## src/rtl/pwm_peripheral.sv

```systemverilog
// 16-pin PWM/static output block with write-only register file.
// Ports: clk, rst_n, wr_en/wr_addr/wr_data (register writes), out[15:0], pwm_sync.
module pwm_peripheral #(
  parameter int PRESCALE = 3000
) (
  input  logic        clk,
  input  logic        rst_n,
  input  logic        wr_en,
  input  logic [6:0]  wr_addr,
  input  logic [7:0]  wr_data,
  output logic [15:0] out,
  output logic        pwm_sync
);

  localparam logic [11:0] PRE_MAX = 12'(PRESCALE - 1);

  logic [15:0] en_out;
  logic [15:0] en_pwm;
  logic [7:0]  duty;
  logic [7:0]  duty_act;
  logic [11:0] pre_cnt;
  logic [7:0]  pwm_cnt;
  logic [7:0]  cnt_nxt;
  logic [7:0]  act_nxt;
  logic        tick;
  logic        wrap;
  logic        pwm_sig;
  logic [15:0] out_nxt;

  assign tick = (pre_cnt == PRE_MAX);
  assign wrap = tick && (pwm_cnt == 8'hFF);

  // Compare against the post-edge counter and shadow so the first
  // output update of a period lands in the same cycle as pwm_sync.
  always_comb begin
    cnt_nxt = tick ? pwm_cnt + 8'd1 : pwm_cnt;
    act_nxt = wrap ? duty : duty_act;
    pwm_sig = (act_nxt == 8'hFF) || (cnt_nxt < act_nxt);
    out_nxt = en_out & (~en_pwm | {16{pwm_sig}});
  end

  always_ff @(posedge clk) begin
    if (!rst_n) begin
      en_out   <= '0;
      en_pwm   <= '0;
      duty     <= '0;
      duty_act <= '0;
      pre_cnt  <= '0;
      pwm_cnt  <= '0;
      out      <= '0;
      pwm_sync <= 1'b0;
    end else begin
      pre_cnt  <= tick ? 12'd0 : pre_cnt + 12'd1;
      pwm_cnt  <= cnt_nxt;
      duty_act <= act_nxt;
      pwm_sync <= wrap;
      out      <= out_nxt;
      if (wr_en) begin
        unique case (wr_addr)
          7'h00:   en_out[7:0]  <= wr_data;
          7'h01:   en_out[15:8] <= wr_data;
          7'h02:   en_pwm[7:0]  <= wr_data;
          7'h03:   en_pwm[15:8] <= wr_data;
          7'h04:   duty         <= wr_data;
          default: ;
        endcase
      end
    end
  end

endmodule

```

## config.mk

```make
export PLATFORM = ihp-sg13g2
export DESIGN_NAME = pwm_peripheral
export DESIGN_NICKNAME = d
export VERILOG_FILES = /design/src/rtl/pwm_peripheral.sv
export SDC_FILE = /design/constraint.sdc
export NUM_CORES = 1
export LEC_CHECK = 0
export BUFFER_PORTS_ARGS = -buffer_cell sg13g2_buf_2
export CAP_MARGIN = 15
export CORE_ASPECT_RATIO = 0.8
export CORE_MARGIN = 18
export CORE_UTILIZATION = 60
export DETAILED_ROUTE_END_ITERATION = 10
export HOLD_SLACK_MARGIN = 0.08
export PLACE_DENSITY = 0.81
export SKIP_LAST_GASP = 1
export SLEW_MARGIN = 20
export SYNTH_ARGS = -nofsm -noshare
export SYNTH_HDL_FRONTEND = slang
export SYNTH_SLANG_ARGS = --single-unit
```

## constraint.sdc

```tcl
create_clock -name clk -period 2 [get_ports clk]
set_input_delay 0.3 -clock clk [delete_from_list [all_inputs] [get_ports clk]]
set_output_delay 0.3 -clock clk [all_outputs]
set_load 0.005 [all_outputs]
```

Yosys cells after proc, flatten, opt, wreduce, memory -nomap -nowiden. Index checks and enable logic that the tools add are counted.

Bits in registers: 85. Input bits: 18. Output and inout bits: 17. Word-level logic and storage cells: 35.

$add $sub $neg: 2. $lt $le $gt $ge: 1. Equal/unequal tests: 7. Mux-type cells: 2. Bitwise logic cells: 4. Reductions and logical operators: 9.

Operator list (number): 16-bit AND (1); 8-bit equality test (second input constant) (2); 8-bit 2-to-1 mux (2); 16-bit inverter (1); 16-bit OR (1); 7-bit by 2-bit equality test with 1-bit output (second input constant) (2); 12-bit by 1-bit adder with 12-bit output (second input constant) (1); 12-bit equality test (second input constant) (1); 2-bit AND reduction (5); 8-bit by 1-bit adder with 8-bit output (second input constant) (1); 8-bit < comparator (1); 7-bit by 1-bit equality test with 1-bit output (second input constant) (1); 7-bit by 3-bit equality test with 1-bit output (second input constant) (1); 7-bit zero test (1); 2-bit OR reduction (1); 1-bit logical AND (1); 1-bit logical OR (1); 1-bit inverter (1).

Depth between registers and ports, before layout. Gate-level depths: netlist (run 1).

Depth in word-level cells: 7. Depth in mapped cells: 13. Mapped depth without buffers: 8.

Worst setup path after synthesis (run 1). OpenSTA, ideal clock, no wires.

Path kind: flip-flop to flip-flop. Start: register pre_cnt[8]. End: register out[10]. Setup time: 0.119 ns. Arrival: 1.606 ns. Data required time: 1.881 ns. Path slack: 0.275 ns. Stages on the path, launching flop included: 12. Buffers on the path: 3. Clock period less this slack: 1.725 ns. Cell sequence: dfrbpq_1 > nand3b_1 > nor4_2 > nand4_1 > buf_4 > mux2_1 > a221oi_1 > a221oi_1 > nand3b_1 > buf_4 > buf_8 > a21o_1.

Cells in the longest elaborated chain, start to end: 7. Elaborated cells on any way between the ends: 9. Those cells by class: order compare (1); eq/ne (2); mux (2); bitwise (2); reduce/logical (2).

Ends and longest elaborated chain: from (decl) (line 21) `logic [11:0] pre_cnt;`; from (signal assigned) (line 53) `pre_cnt <= tick ? 12'd0 : pre_cnt + 12'd1;`; 12-bit equality test * (line 30) `assign tick = (pre_cnt == PRE_MAX);`; 1-bit logical AND (line 31) `assign wrap = tick && (pwm_cnt == 8'hFF);`; 8-bit 2-to-1 mux (line 37) `act_nxt = wrap ? duty : duty_act;`; 8-bit < comparator or 8-bit equality test (tied branches) (line 38) `pwm_sig = (act_nxt == 8'hFF) || (cnt_nxt < act_nxt);`; 1-bit logical OR * (line 38); 16-bit OR * (line 39) `out_nxt = en_out & (~en_pwm | {16{pwm_sig}});`; 16-bit AND * (line 39); to (signal assigned) (line 57) `out <= out_nxt;`; to (decl) (line 11) `output logic [15:0] out,`.

Mark *: on every way between the ends. The rest lies on a longest branch, timed or not. A chain may end at the register's enable or synchronous reset.

Worst setup path after layout (run 1).
Start: register pre_cnt[8]. End: register out[2].

Same word-level chain as after synthesis.

==> results.md, run 1 <==
Floorplanning:
- The initial utilization of the core area, before any placement, comes to 0.612.
- The overall die height is approximately 140 µm.
- Row generation in the floorplan step produced 27 rows.
- During I/O placement, the number of pins put on the boundary was 35.
- Measured along the x axis, the die boundary spans 166 µm.
- The core outline area is 13200 µm².
- The floorplan step defined a die boundary enclosing approximately 23000 µm².
- Across the placement rows, the number of tap cells is 0.

Detailed routing:
- The post-route antenna net violation count is 0.
- The remaining routing DRC violations is 0.
- The first-iteration detailed-routing DRC count is 272.
- In the routed layout, each cell is associated on average with a via count of between 5 and 6.
- Summing over every cut layer, the via total after detailed routing is approximately 3400.
- The pre-antenna-repair detailed-routing pass consisted of 4 iterations.
- After detailed routing, the average wire length per cell comes to 22.5 µm.
- The final routed wirelength across all metal layers is approximately 14000 µm.

Synthesis:
- The instance count of the mapped netlist is 447.
- Synthesis instantiated 31 different standard cells from the library.
- The dominant synthesized flop cell is sg13g2_dfrbpq_1.
- The synthesized flop and latch total is 85.
- Averaged over all synthesized cells, the footprint is between 15 and 20 µm².
- For this run, the number of Yosys warnings is 1.
- The share of the Yosys chip area taken by registers is 0.514.
- The synthesized netlist occupies a cell area of ~8000 µm².

STA:
- The number of hold-slack violations in the final timing report is 0.
- For the pin with the worst max-slew slack, the measured transition is approximately 0.45 ns.
- The relative slew slack is 0.822.
- The final-report setup violation count is 0.
- The final worst slack is 0.129 ns.
- Of the available clock period, the critical path in the final layout requires 0.936.
- The aggregate negative setup slack is 0 ns.
- The max-fanout violation count was 1.
- The upper clock frequency limit is approximately 530 MHz.
- The total count of max-transition violations in the final report is 0.
- Across the routed clock network, the largest skew measured is around 0.0056 ns.
- The smallest clock period supported by the final layout is computed as 1.87 ns.

Global routing:
- Entering global routing, the biggest net connects 17 pins.
- The initial antenna violation count is 0.
- In the global route stage, overall resource usage came out at 0.0838.
- The wire length of the first global-routing pass is 22200 µm.
- The total overflow left after global routing is 0.
- The via count of the first global-routing pass is between 3000 and 4000.

Layout:
- The sequential standard cell area is roughly 4200 µm².
- The area of the multi-input gates is 3570 µm².
- The number of cells in the finished layout apart from fillers is a little over 600.
- The layout overhead on the synthesized area is 17.8%.
- The filler cells instantiated in the layout total about 600.
- The final layout contains slightly above 600 nets.
- The diode insertion count for antenna repair is 0.
- Of the cells placed in the final design, the portion with a size suffix greater than 1 is 0.109.

Power and ir drop:
- For this design the total switching power over the nets is around 0.00049 W.
- The power density over the cells is ~360 nW/µm².
- Of the total power, registers draw 0.671.
- The static power due to leakage is about 280 nW.
- The largest vdd supply drop is between 0.003 and 0.004 V.
- The cell internal power dissipation is between 0.002 and 0.003 W.
- The share of total power consumed by net switching is 0.143.
- Of the total power, combinational logic draws 0.023.
- Of the total power, the clock network draws 0.305.

Critical path:
- By startpoint and endpoint, the worst setup path is classified as flip-flop to flip-flop.
- Data on the critical path arrives at its endpoint at between 2 and 2.5 ns.
- The slowest cell on the critical path is sg13g2_dfrbpq_1.
- The cell depth of the worst flop-to-flop path is 10.
- In this run the critical register-to-register path is captured at out[2]$_SDFF_PN0_.
- The kind of end point of the critical path is a flip-flop.
- The highest net fanout along the worst path is 8.
- The category of the worst setup path launch point is a flip-flop.
- Among the stages of the critical path, the cell type that occurs most often is sg13g2_a21o_1.
- The startpoint identified for the worst register-to-register timing path is pre_cnt[8]$_SDFF_PP0_.
- The register-to-register setup slack is 0.13 ns.
- At the worst endpoint, the required time is 2.21 ns.
- Following the worst setup path forward leads to its endpoint at out[2]$_SDFF_PN0_.
- In this design, the stage delay of the slowest critical-path cell is roughly 0.22 ns.
- The critical path starts at pre_cnt[8]$_SDFF_PP0_.
- The signal on the critical path passes through nand3b_1 > nor4_2 > buf_1 > and4_1 > a21oi_1 > a21o_1 > a221oi_1 > buf_2 > and2_1 > a21o_1.

Place:
- The number of placed instances with taps included is about 570.
- Before CTS, the worst setup slack after placement is 0.0469 ns.
- Once detailed placement completed, the half-perimeter wirelength came to 10600 µm.
- The number of port buffers is 34.
- Routability-driven placement finished with a final weighted congestion of between 0.5 and 0.6.

CTS:
- The latest clock arrival within the worst-skew pair is approximately 0.34 ns.
- The root buffer selected by CTS is sg13g2_buf_4.
- CTS saw between 80 and 90 sinks.
- Counting the buffers created by CTS gives 17.
- The number of hold buffers added after cts is 0.
- The maximum buffer depth of the clock tree is 2.
- The H-tree was split into 4 levels.
- The register clock-pin slew on the reported worst setup and hold paths is 0.04 ns.
- TritonCTS built the clock tree.

Job:
- The count of maximum capacitance violations is 0.

Outcome:
- The final reports fail on max-fanout violations.
- The flow ran to the end, but the final reports show violations.

Worst hold path:
- The tightest min-delay check is of the input pin to flip-flop type.
==> Yosys cell counts (10+ instances only) <==
cell | n | area share
sg13g2_nand3b_1 | 18 | 0.028
sg13g2_and2_1 | 66 | 0.074
sg13g2_buf_1 | 18 | 0.016
sg13g2_mux2_1 | 49 | 0.11
sg13g2_xnor2_1 | 10 | 0.018
sg13g2_dfrbpq_1 | 85 | 0.51
sg13g2_o21ai_1 | 24 | 0.027
sg13g2_nor2_1 | 33 | 0.030
sg13g2_nand2_1 | 28 | 0.025
sg13g2_nand3_1 | 13 | 0.015
sg13g2_a21o_1 | 19 | 0.030
sg13g2_inv_1 | 14 | 0.0094
==> cell type report <==
cell class,count,area share
sequential,85,0.437
multi-input combinational,318,0.374
timing repair buffer,78,0.0691
tie,85,0.0647
clock buffer,17,0.0411
inverter,14,0.00799
clock inverter,11,0.00628
==> timing repair <==
item	4_1_cts	5_1_grt
endpoints found under the setup margin	0	16
resized for setup	0	6
setup buffers	0	9
==> power groups by stage <==
stage          combinational (W)  sequential [W]  clock (W)
3_3_place_gp           0.0000737         0.00233          0
4_1_cts                0.0000764         0.00231    0.00107
3_5_place_dp           0.0000757         0.00233          0
6_report               0.0000798         0.00231    0.00105
5_1_grt                0.0000910         0.00231    0.00115
2_1_floorplan          0.0000446         0.00233          0
==> routing by layer <==
metal | GRT usage | vias up | wire, µm | share of wire
Metal1 | - | 1813 | - | -
Metal2 | 0.204 | 1508 | 6690 | 0.49
Metal3 | 0.139 | 112 | 6360 | 0.47
Metal4 | 0.000600 | 0 | 619 | 0.045
Metal5 | 0 | - | 0 | 0
==> state kept, by name (all words and copies together) (netlist names) <==
signal / cells
duty: 8
duty_act: 8
en_out: 16
en_pwm: 16
out: 16
pre_cnt: 12
pwm_cnt: 8
pwm_sync: 1
==> how the worst min path moves through the flow <==
stage / depth (start not counted) / slack, ns / to / start
after global placement: 1 / 0.28 / pre_cnt[0]$_SDFF_PP0_ / pre_cnt[0]$_SDFF_PP0_
after global routing: 2 / 0.14 / en_out[0]$_SDFFE_PN0P_ / rst_n
after detailed placement: 1 / 0.29 / pre_cnt[0]$_SDFF_PP0_ / pre_cnt[0]$_SDFF_PP0_
after CTS: 2 / 0.15 / en_out[0]$_SDFFE_PN0P_ / rst_n
after floorplan: 1 / 0.27 / pre_cnt[0]$_SDFF_PP0_ / pre_cnt[0]$_SDFF_PP0_
final: 2 / 0.17 / en_out[0]$_SDFFE_PN0P_ / rst_n
==> worst max-delay path: cells and delay by family (launching register included) <==
family	cells	cell delay [ns]
AND/OR/NAND/NOR	4	0.60
AO/OA/AOI/OAI	4	0.54
buffers and inverters	2	0.38
flip-flops	1	0.22
==> cells by family after synthesis <==
logic type / share of synthesized area
AO/OA/AOI/OAI: 0.0744
XOR/XNOR: 0.0341
buffers and inverters: 0.0448
flip-flops: 0.514
multiplexers: 0.110
other: 0.000896
AND/OR/NAND/NOR: 0.222
==> per-stage QoR <==
step                      total power, W  utilization  instance area (µm²)  hold WS, ns
after CTS                        0.00346        0.715                 9450        0.150
after detailed placement         0.00241        0.681                 9000        0.291
after global routing             0.00354        0.721                 9540        0.143
after floorplan                  0.00238            -                 8710        0.269
final                            0.00344        0.721                 9540        0.166
after global placement           0.00241        0.681                 9000        0.278
==> layout by cell type (no fill, tap or decap), drive strengths merged <==
| cell | n |
|---|---|
| tiehi | 85 |
| nor2 | 33 |
| nand3b | 18 |
| and2 | 66 |
| nand2 | 28 |
| or2 | 4 |
| or4 | 1 |
| nor4 | 4 |
| nor3 | 7 |
| a21oi | 5 |
| dfrbpq | 85 |
| buf | 95 |
| nand2b | 4 |
| mux2 | 49 |
| and3 | 2 |
| and4 | 3 |
| xor2 | 9 |
| a21o | 19 |
| a22oi | 1 |
| or3 | 2 |
| nand4 | 9 |
| nor2b | 1 |
| xnor2 | 10 |
| nand3 | 13 |
| a221oi | 6 |
| o21ai | 24 |
| inv | 25 |
Note: power is estimated with default switching activity, not from simulation.
==> run 2, diff against run 1 <==
BUFFER_PORTS_ARGS = -buffer_cell sg13g2_buf_1   (was -buffer_cell sg13g2_buf_2)
==> results.md, run 2 (same netlist as run 1, synthesis figures left out) <==
Outcome:
- The run finished, with violations left.
- The checks that failed: max-fanout violations.

Detailed routing:
- The remaining routing DRC violations is 0 (unchanged).
- The overall via count from detail_route is 3404 (-0.84%).
- The first-pass detailed-route iteration total was 4 (unchanged).
- The detailed-route vias per instance was 5.55 (-1.7%).
- The first-iteration detailed-routing DRC count is 260 (-4.4%).
- The final routed wirelength across all metal layers is 13900 µm (+1.6%).
- The wire length per cell after detailed routing is 22.7 µm (+0.76%).
- The post-route antenna net violation count came to 0 (unchanged).

Floorplanning:
- The overall die width is 166 µm (unchanged).
- The floorplan die area came to 23200 µm² (unchanged).
- The top-level port count is 35 (unchanged).
- The starting density of the core is 0.612 (unchanged).
- The count of inserted tapcells is 0 (unchanged).
- The core outline area is 13200 µm² (unchanged).
- The standard-cell row count was 27 (unchanged).
- The overall die height is 140 µm (unchanged).

STA:
- The upper clock frequency limit is 508 MHz (-4.9%).
- The number of hold-slack violations in the final timing report came to 0 (unchanged).
- The slew at the pin closest to its max-slew limit came to 0.426 ns (-0.0212 ns).
- The max-fanout violation count came to 1 (unchanged).
- The final-report setup violation count is 0 (unchanged).
- The final period demand of the worst path was 1.97 ns (+0.0962 ns).
- The worst clock skew came to 0.00529 ns (-0.000277 ns).
- The final clock period utilization by the worst path is 0.984 (+0.0481).
- The total count of max-transition violations in the final report is 0 (unchanged).
- The relative slew slack is 0.830 (+0.00845).

Worst hold path:
- The path class of the tightest hold or removal check is input pin to flip-flop.
- The endpoint of the worst hold path is duty_act[5]$_SDFF_PN0_.
- The hold path depth came to 2 (unchanged).
- The worst hold path begins at rst_n.

Layout:
- The sequential standard cell area is 4160 µm² (unchanged).
- The largest registers in the layout are en_out (16), en_pwm (16), out (16).
- The area of the multi-input gates is 3570 µm² (about the same).
- The number of nets in the final layout came to 622 (+0.81%).
- The final standard cell utilization of the core was 0.721 (about the same).
- The fraction of layout cells with a size suffix above 1 is 0.0506 (-0.0580).
- The fill cell total of the finished layout was 589 (+1.0%).
- The library cells used most frequently in the layout, excluding fill and tap cells, are 85 x sg13g2_dfrbpq_1, 85 x sg13g2_tiehi, 71 x sg13g2_buf_1.
- The layout overhead on the synthesized area is 17.8% (about the same).
- The diode insertion count for antenna repair is 0 (unchanged).
- The number of cells in the finished layout apart from fillers is 613 (+0.82%).

CTS:
- The count of H-tree levels built during CTS is 4 (unchanged).
- The number of hold buffers added after cts was 0 (unchanged).
- The register clock-pin slew on the reported worst setup and hold paths is 0.04 ns (about the same).
- The maximum buffer depth of the clock tree is 2 (unchanged).
- The latest clock arrival within the worst-skew pair is 0.34 ns (about the same).
- The root buffer selected by CTS is sg13g2_buf_4.
- The number of sinks driven by the clock tree is 85 (unchanged).
- TritonCTS built the clock tree.
- The TritonCTS buffer count is 17 (unchanged).

Global routing:
- The global route total overflow is 0 (unchanged).
- The initial antenna violation count is 0 (unchanged).
- The via count of the first global-routing pass is 3479 (-1.4%).
- The global-route usage over all layers is 0.0832 (-0.000598).
- The wire length of the first global-routing pass is 22100 µm (-0.58%).
- The pin count of the biggest net entering global routing is 17 (unchanged).

Critical path:
- The worst setup path is launched from a flip-flop.
- In this run the critical register-to-register path is launched from pre_cnt[8]$_SDFF_PP0_.
- The required time of the critical path came to 2.22 ns (about the same).
- The slowest stage of the critical path belongs to the cell sg13g2_dfrbpq_1.
- The delay contributed by the slowest stage of the critical path is 0.23 ns (about the same).
- The register-to-register setup slack is 0.03 ns (-0.10 ns).
- The dominant delay contributor by cell family on the critical path is simple AND/OR/NAND/NOR gates.
- The number of buffers and inverters on the critical path is 3 (+1).
- The signal on the critical path passes through nand3b_1 > nor4_2 > buf_1 > nand3_1 > xnor2_1 > a221oi_1 > a221oi_1 > nand3b_1 > buf_4 > buf_2 > a21o_1.
- The cell depth of the worst flop-to-flop path is 11 (+1).
- The worst setup path is captured at a flip-flop.
- The highest net fanout along the worst path is 6 (-2).
- The terminus of the critical flop-to-flop path is out[4]$_SDFF_PN0_.
- The arrival time at the worst endpoint is 2.19 ns (+0.10 ns).
- The category of the critical setup timing path is flip-flop to flip-flop.

Job:
- The count of maximum capacitance violations came to 0 (unchanged).

Place:
- The final weighted congestion in routability-driven placement is 0.517 (about the same).
- The number of placed instances with taps included is 573 (+0.35%).
- The placed wire-length estimate is 10700 µm (+1.5%).
- The number of port buffers is 34 (unchanged).

Power and ir drop:
- The largest vdd supply drop is 0.00282 V (-7.0%).
- The static power due to leakage is 282 nW (-0.76%).
- The power density over the cells came to 362 nW/µm² (+0.36%).
## run 2: changes by cell type in the layout (fill, tap and decap cells not counted), sizes merged
| cell | delta |
|---|---|
| buf | +5 |
## run 2: worst register-to-register path: stages, from the launching register on
cell and delay (ns):
sg13g2_dfrbpq_1 0.23, sg13g2_nand3b_1 0.15, sg13g2_nor4_2 0.23, sg13g2_buf_1 0.13, sg13g2_nand3_1 0.18, sg13g2_xnor2_1 0.19
sg13g2_a221oi_1 0.19, sg13g2_a221oi_1 0.12, sg13g2_nand3b_1 0.13, sg13g2_buf_4 0.11, sg13g2_buf_2 0.09, sg13g2_a21o_1 0.11
## run 2: power by group
group / total [W] / internal (W) / switching (W)
Combinational: 0.0000749 / 0.0000190 / 0.0000559
Clock: 0.00107 / 0.000620 / 0.000448
Sequential: 0.00231 / 0.00231 / 0.00000338
Total: 0.00345 / 0.00294 / 0.000507
## run 2: how the worst max path moves through the flow
stage / from / end / slack [ns] / depth (start not counted)
6_report: pre_cnt[8]$_SDFF_PP0_ / out[4]$_SDFF_PN0_ / 0.03 / 11
5_1_grt: pre_cnt[8]$_SDFF_PP0_ / out[3]$_SDFF_PN0_ / -0.1 / 11
2_1_floorplan: pre_cnt[8]$_SDFF_PP0_ / out[10]$_SDFF_PN0_ / 0.27 / 11
4_1_cts: pre_cnt[8]$_SDFF_PP0_ / out[4]$_SDFF_PN0_ / 0.01 / 10
3_5_place_dp: pre_cnt[8]$_SDFF_PP0_ / out[8]$_SDFF_PN0_ / 0.04 / 10
3_3_place_gp: pre_cnt[8]$_SDFF_PP0_ / out[2]$_SDFF_PN0_ / 0.09 / 10
## run 2: through the flow
stage          power (W)  worst slack [ns]  hold slack (ns)  TNS, ns  area [µm²]
4_1_cts          0.00346            0.0120            0.226        0        9430
5_1_grt          0.00354           -0.0953            0.226    -1.02        9540
3_5_place_dp     0.00241            0.0403            0.292        0        8980
3_3_place_gp     0.00240            0.0869            0.285        0        8980
2_1_floorplan    0.00238             0.275            0.269        0        8710
6_report         0.00345            0.0323            0.228        0        9540
## run 2: area by class of cell
type,count,area share
Clock buffer,17,0.0411
Clock inverter,11,0.00628
Inverter,14,0.00799
Multi-Input combinational cell,318,0.375
Sequential cell,85,0.437
Tie cell,85,0.0647
Timing Repair Buffer,83,0.0687
## run 2: timing repair
item,in CTS,in global routing
hold endpoints to repair,0,0
resized for setup,0,2
setup endpoints to repair,0,16
setup buffers,0,12
## run 2: metal layers
| layer | routed length (µm) | vias to the layer above | track usage |
|---|---|---|---|
| Metal4 | 355 | 6 | 0.00280 |
| Metal3 | 6450 | 79 | 0.137 |
| Metal1 | - | 1828 | - |
| Metal2 | 7050 | 1491 | 0.200 |
| Metal5 | 44 | - | 0.000900 |
==> run 3, diff against run 2 <==
CTS_BUF_LIST = sg13g2_buf_16   (was not set)
==> results.md, run 3 (same netlist as run 1, synthesis figures left out) <==
Place:
- The number of placed instances with taps included is 573 (unchanged).
- The placed wire-length estimate is 10700 µm (unchanged).
- The number of port buffers is 34 (unchanged).
- The final weighted congestion in routability-driven placement was 0.517 (unchanged).

Global routing:
- The pin count of the biggest net entering global routing came to 17 (unchanged).
- The global route total overflow was 0 (unchanged).
- The initial antenna violation count is 0 (unchanged).
- The via count of the first global-routing pass came to 3446 (-0.95%).
- The global-route usage over all layers came to 0.0859 (+0.00269).
- The wire length of the first global-routing pass is 22600 µm (+2.0%).

Detailed routing:
- The first-pass detailed-route iteration total is 4 (unchanged).
- The detailed-route vias per instance came to 5.61 (+1.1%).
- The post-route antenna net violation count is 0 (unchanged).
- The routed length on Metal4 is 493 µm (+39%).
- The remaining routing DRC violations is 0 (unchanged).
- The wire length per cell after detailed routing is 23.4 µm (+3.3%).
- The Metal3 wirelength from detailed routing is 6490 µm (+0.65%).
- The overall via count from detail_route came to 3425 (+0.62%).
- The final routed wirelength across all metal layers is 14300 µm (+2.8%).
- The first-iteration detailed-routing DRC count was 221 (-15%).
- The wire length the detailed router placed on Metal2 is 7240 µm (+2.7%).

Power and ir drop:
- The total design power is 0.00417 W (+21%).
- The share of total power consumed by net switching is 0.143 (-0.00386).
- The power density over the cells was 421 nW/µm² (+16%).
- The cell internal power dissipation is 0.00357 W (+21%).
- The largest vdd supply drop was 0.00457 V (+62%).
- The portion of total power attributed to sequential cells is 0.556 (-0.113).
- The static power due to leakage is 274 nW (-2.9%).
- The proportion of power drawn by the clock network was 0.426 (+0.117).
- The part of the total power dissipated in combinational logic is 0.018 (-0.004).
- The net switching power came to 0.000596 W (+18%).

Floorplanning:
- The count of inserted tapcells was 0 (unchanged).
- The top-level port count came to 35 (unchanged).
- The floorplan die area is 23200 µm² (unchanged).
- The overall die width is 166 µm (unchanged).
- The overall die height was 140 µm (unchanged).
- The starting density of the core was 0.612 (unchanged).
- The standard-cell row count is 27 (unchanged).
- The core outline area was 13200 µm² (unchanged).

Critical path:
- The worst setup path is captured at a flip-flop.
- The number of buffers and inverters on the critical path is 5 (+2).
- The cell depth of the worst flop-to-flop path came to 13 (+2).
- The dominant delay contributor by cell family on the critical path is buffers and inverters.
- The delay contributed by the slowest stage of the critical path is 0.22 ns (about the same).
- By startpoint and endpoint, the worst setup path is classified as flip-flop to flip-flop.
- The required time of the critical path came to 2.09 ns (-0.13 ns).
- The signal on the critical path passes through nand3b_1 > nor4_2 > buf_2 > nand4_1 > buf_4 > buf_2 > mux2_1 > o21ai_1 > a21o_1 > nand3b_1 > buf_4 > buf_8 > a21o_1.
- The number of stages on the worst setup path is 13 (+2).
- Among all stages on the critical path, the largest delay is contributed by sg13g2_dfrbpq_1.
- The category of the worst setup path launch point is a flip-flop.
- The arrival time at the worst endpoint is 2.02 ns (-0.17 ns).
- The highest net fanout along the worst path is 8 (+2).

STA:
- Setup repair after global routing could not meet its margin everywhere.
- The final clock period utilization by the worst path is 0.963 (-0.0207).
- The number of hold-slack violations in the final timing report was 0 (unchanged).
- The total count of max-transition violations in the final report is 0 (unchanged).
- The final period demand of the worst path came to 1.93 ns (-0.0414 ns).
- The final-report setup violation count came to 0 (unchanged).
- The relative slew slack came to 0.834 (+0.00348).
- The upper clock frequency limit is 519 MHz (+2.2%).
- The slew at the pin closest to its max-slew limit is 0.417 ns (-0.00874 ns).
- The max-fanout violation count is 1 (unchanged).
- The worst clock skew is 0.0125 ns (+0.00720 ns).

CTS:
- The number of hold buffers added after cts came to 0 (unchanged).
- The root buffer selected by CTS is sg13g2_buf_16.
- The CTS tree is done.
- The number of sinks driven by the clock tree is 85 (unchanged).
- The latest clock arrival within the worst-skew pair is 0.22 ns (-0.12 ns).
- The maximum buffer depth of the clock tree came to 2 (unchanged).
- The count of H-tree levels built during CTS is 4 (unchanged).
- The register clock-pin slew on the reported worst setup and hold paths is 0.02 ns (-0.02 ns).
- The TritonCTS buffer count is 17 (unchanged).

Job:
- The count of maximum capacitance violations was 0 (unchanged).

Outcome:
- The checks that failed: max-fanout violations.
- The flow ran to the end, but the final reports show violations.

Layout:
- The largest registers in the layout are en_out (16), en_pwm (16), out (16).
- The number of nets in the final layout is 619 (-0.48%).
- The fraction of layout cells with a size suffix above 1 is 0.0525 (+0.00189).
- The number of cells in the finished layout apart from fillers is 610 (-0.49%).
- The top cell types in the final layout, fill and taps aside, are 85 x sg13g2_dfrbpq_1, 85 x sg13g2_tiehi, 67 x sg13g2_buf_1.
- The layout overhead on the synthesized area is 22.2%.
- The diode insertion count for antenna repair came to 0 (unchanged).

Worst hold path:
- The hold path depth is 1 (-1).
- The tightest min-delay check is of the flip-flop to flip-flop type.
==> run 3: changes by cell type in the layout (fill, tap and decap cells not counted), sizes merged <==
| cell | delta |
|---|---|
| buf | -3 |
==> run 3: metal layers <==
| metal | vias to the layer above | share of wire | track usage |
|---|---|---|---|
| Metal2 | 1493 | 0.51 | 0.214 |
| Metal4 | 8 | 0.035 | 0.00280 |
| Metal5 | - | 0.0046 | 0.000900 |
| Metal3 | 100 | 0.45 | 0.136 |
| Metal1 | 1824 | - | - |
==> run 3: per-stage QoR <==
stage                     utilization  TNS (ns)  hold slack (ns)  setup slack (ns)  area (µm²)
final                           0.748         0            0.292            0.0737        9900
after global routing            0.748    -0.228            0.328           -0.0281        9900
after CTS                       0.741         0            0.299            0.0193        9810
after detailed placement        0.679         0            0.292            0.0403        8980
after global placement          0.679         0            0.285            0.0869        8980
after floorplan                     -         0            0.269             0.275        8710
==> run 3: worst reg2reg max path, stage by stage, from the launching register on <==
cell             delay, ns
sg13g2_dfrbpq_1       0.22
sg13g2_nand3b_1       0.15
sg13g2_nor4_2         0.14
sg13g2_buf_2          0.14
sg13g2_nand4_1        0.12
sg13g2_buf_4          0.13
sg13g2_buf_2          0.12
sg13g2_mux2_1         0.16
sg13g2_o21ai_1        0.11
sg13g2_a21o_1         0.14
sg13g2_nand3b_1       0.08
sg13g2_buf_4          0.11
sg13g2_buf_8          0.09
sg13g2_a21o_1         0.12
==> run 3: layout make-up <==
type | instances | area, µm²
Fill cell | 552 | 3330
Clock inverter | 11 | 59.9
Tie cell | 85 | 617
Inverter | 14 | 76.2
Timing Repair Buffer | 80 | 635
Sequential cell | 85 | 4160
Multi-Input combinational cell | 318 | 3570
Clock buffer | 17 | 771
==> run 3: what timing repair did <==
| action | 4_1_cts | 5_1_grt |
|---|---|---|
| gates resized for setup | 0 | 2 |
| endpoints found under the setup margin | 0 | 14 |
| setup buffers | 0 | 9 |
| hold endpoints to repair | 0 | 0 |
==> run 3: final timing paths <==
kind / from / endpoint / slack (ns)
setup / recovery: pre_cnt[8]$_SDFF_PP0_ / out[6]$_SDFF_PN0_ / 0.07
hold / removal: pre_cnt[0]$_SDFF_PP0_ / pre_cnt[0]$_SDFF_PP0_ / 0.29
setup reg to reg: pre_cnt[8]$_SDFF_PP0_ / out[6]$_SDFF_PN0_ / 0.07
hold reg to reg: pre_cnt[0]$_SDFF_PP0_ / pre_cnt[0]$_SDFF_PP0_ / 0.29
==> run 3: power by group through the flow <==
stage	Combinational, W	Clock, W	Sequential [W]
after floorplan	0.0000446	0	0.00233
after global placement	0.0000694	0	0.00233
after detailed placement	0.0000710	0	0.00233
after CTS	0.0000717	0.00180	0.00232
after global routing	0.0000871	0.00186	0.00231
final	0.0000759	0.00178	0.00232
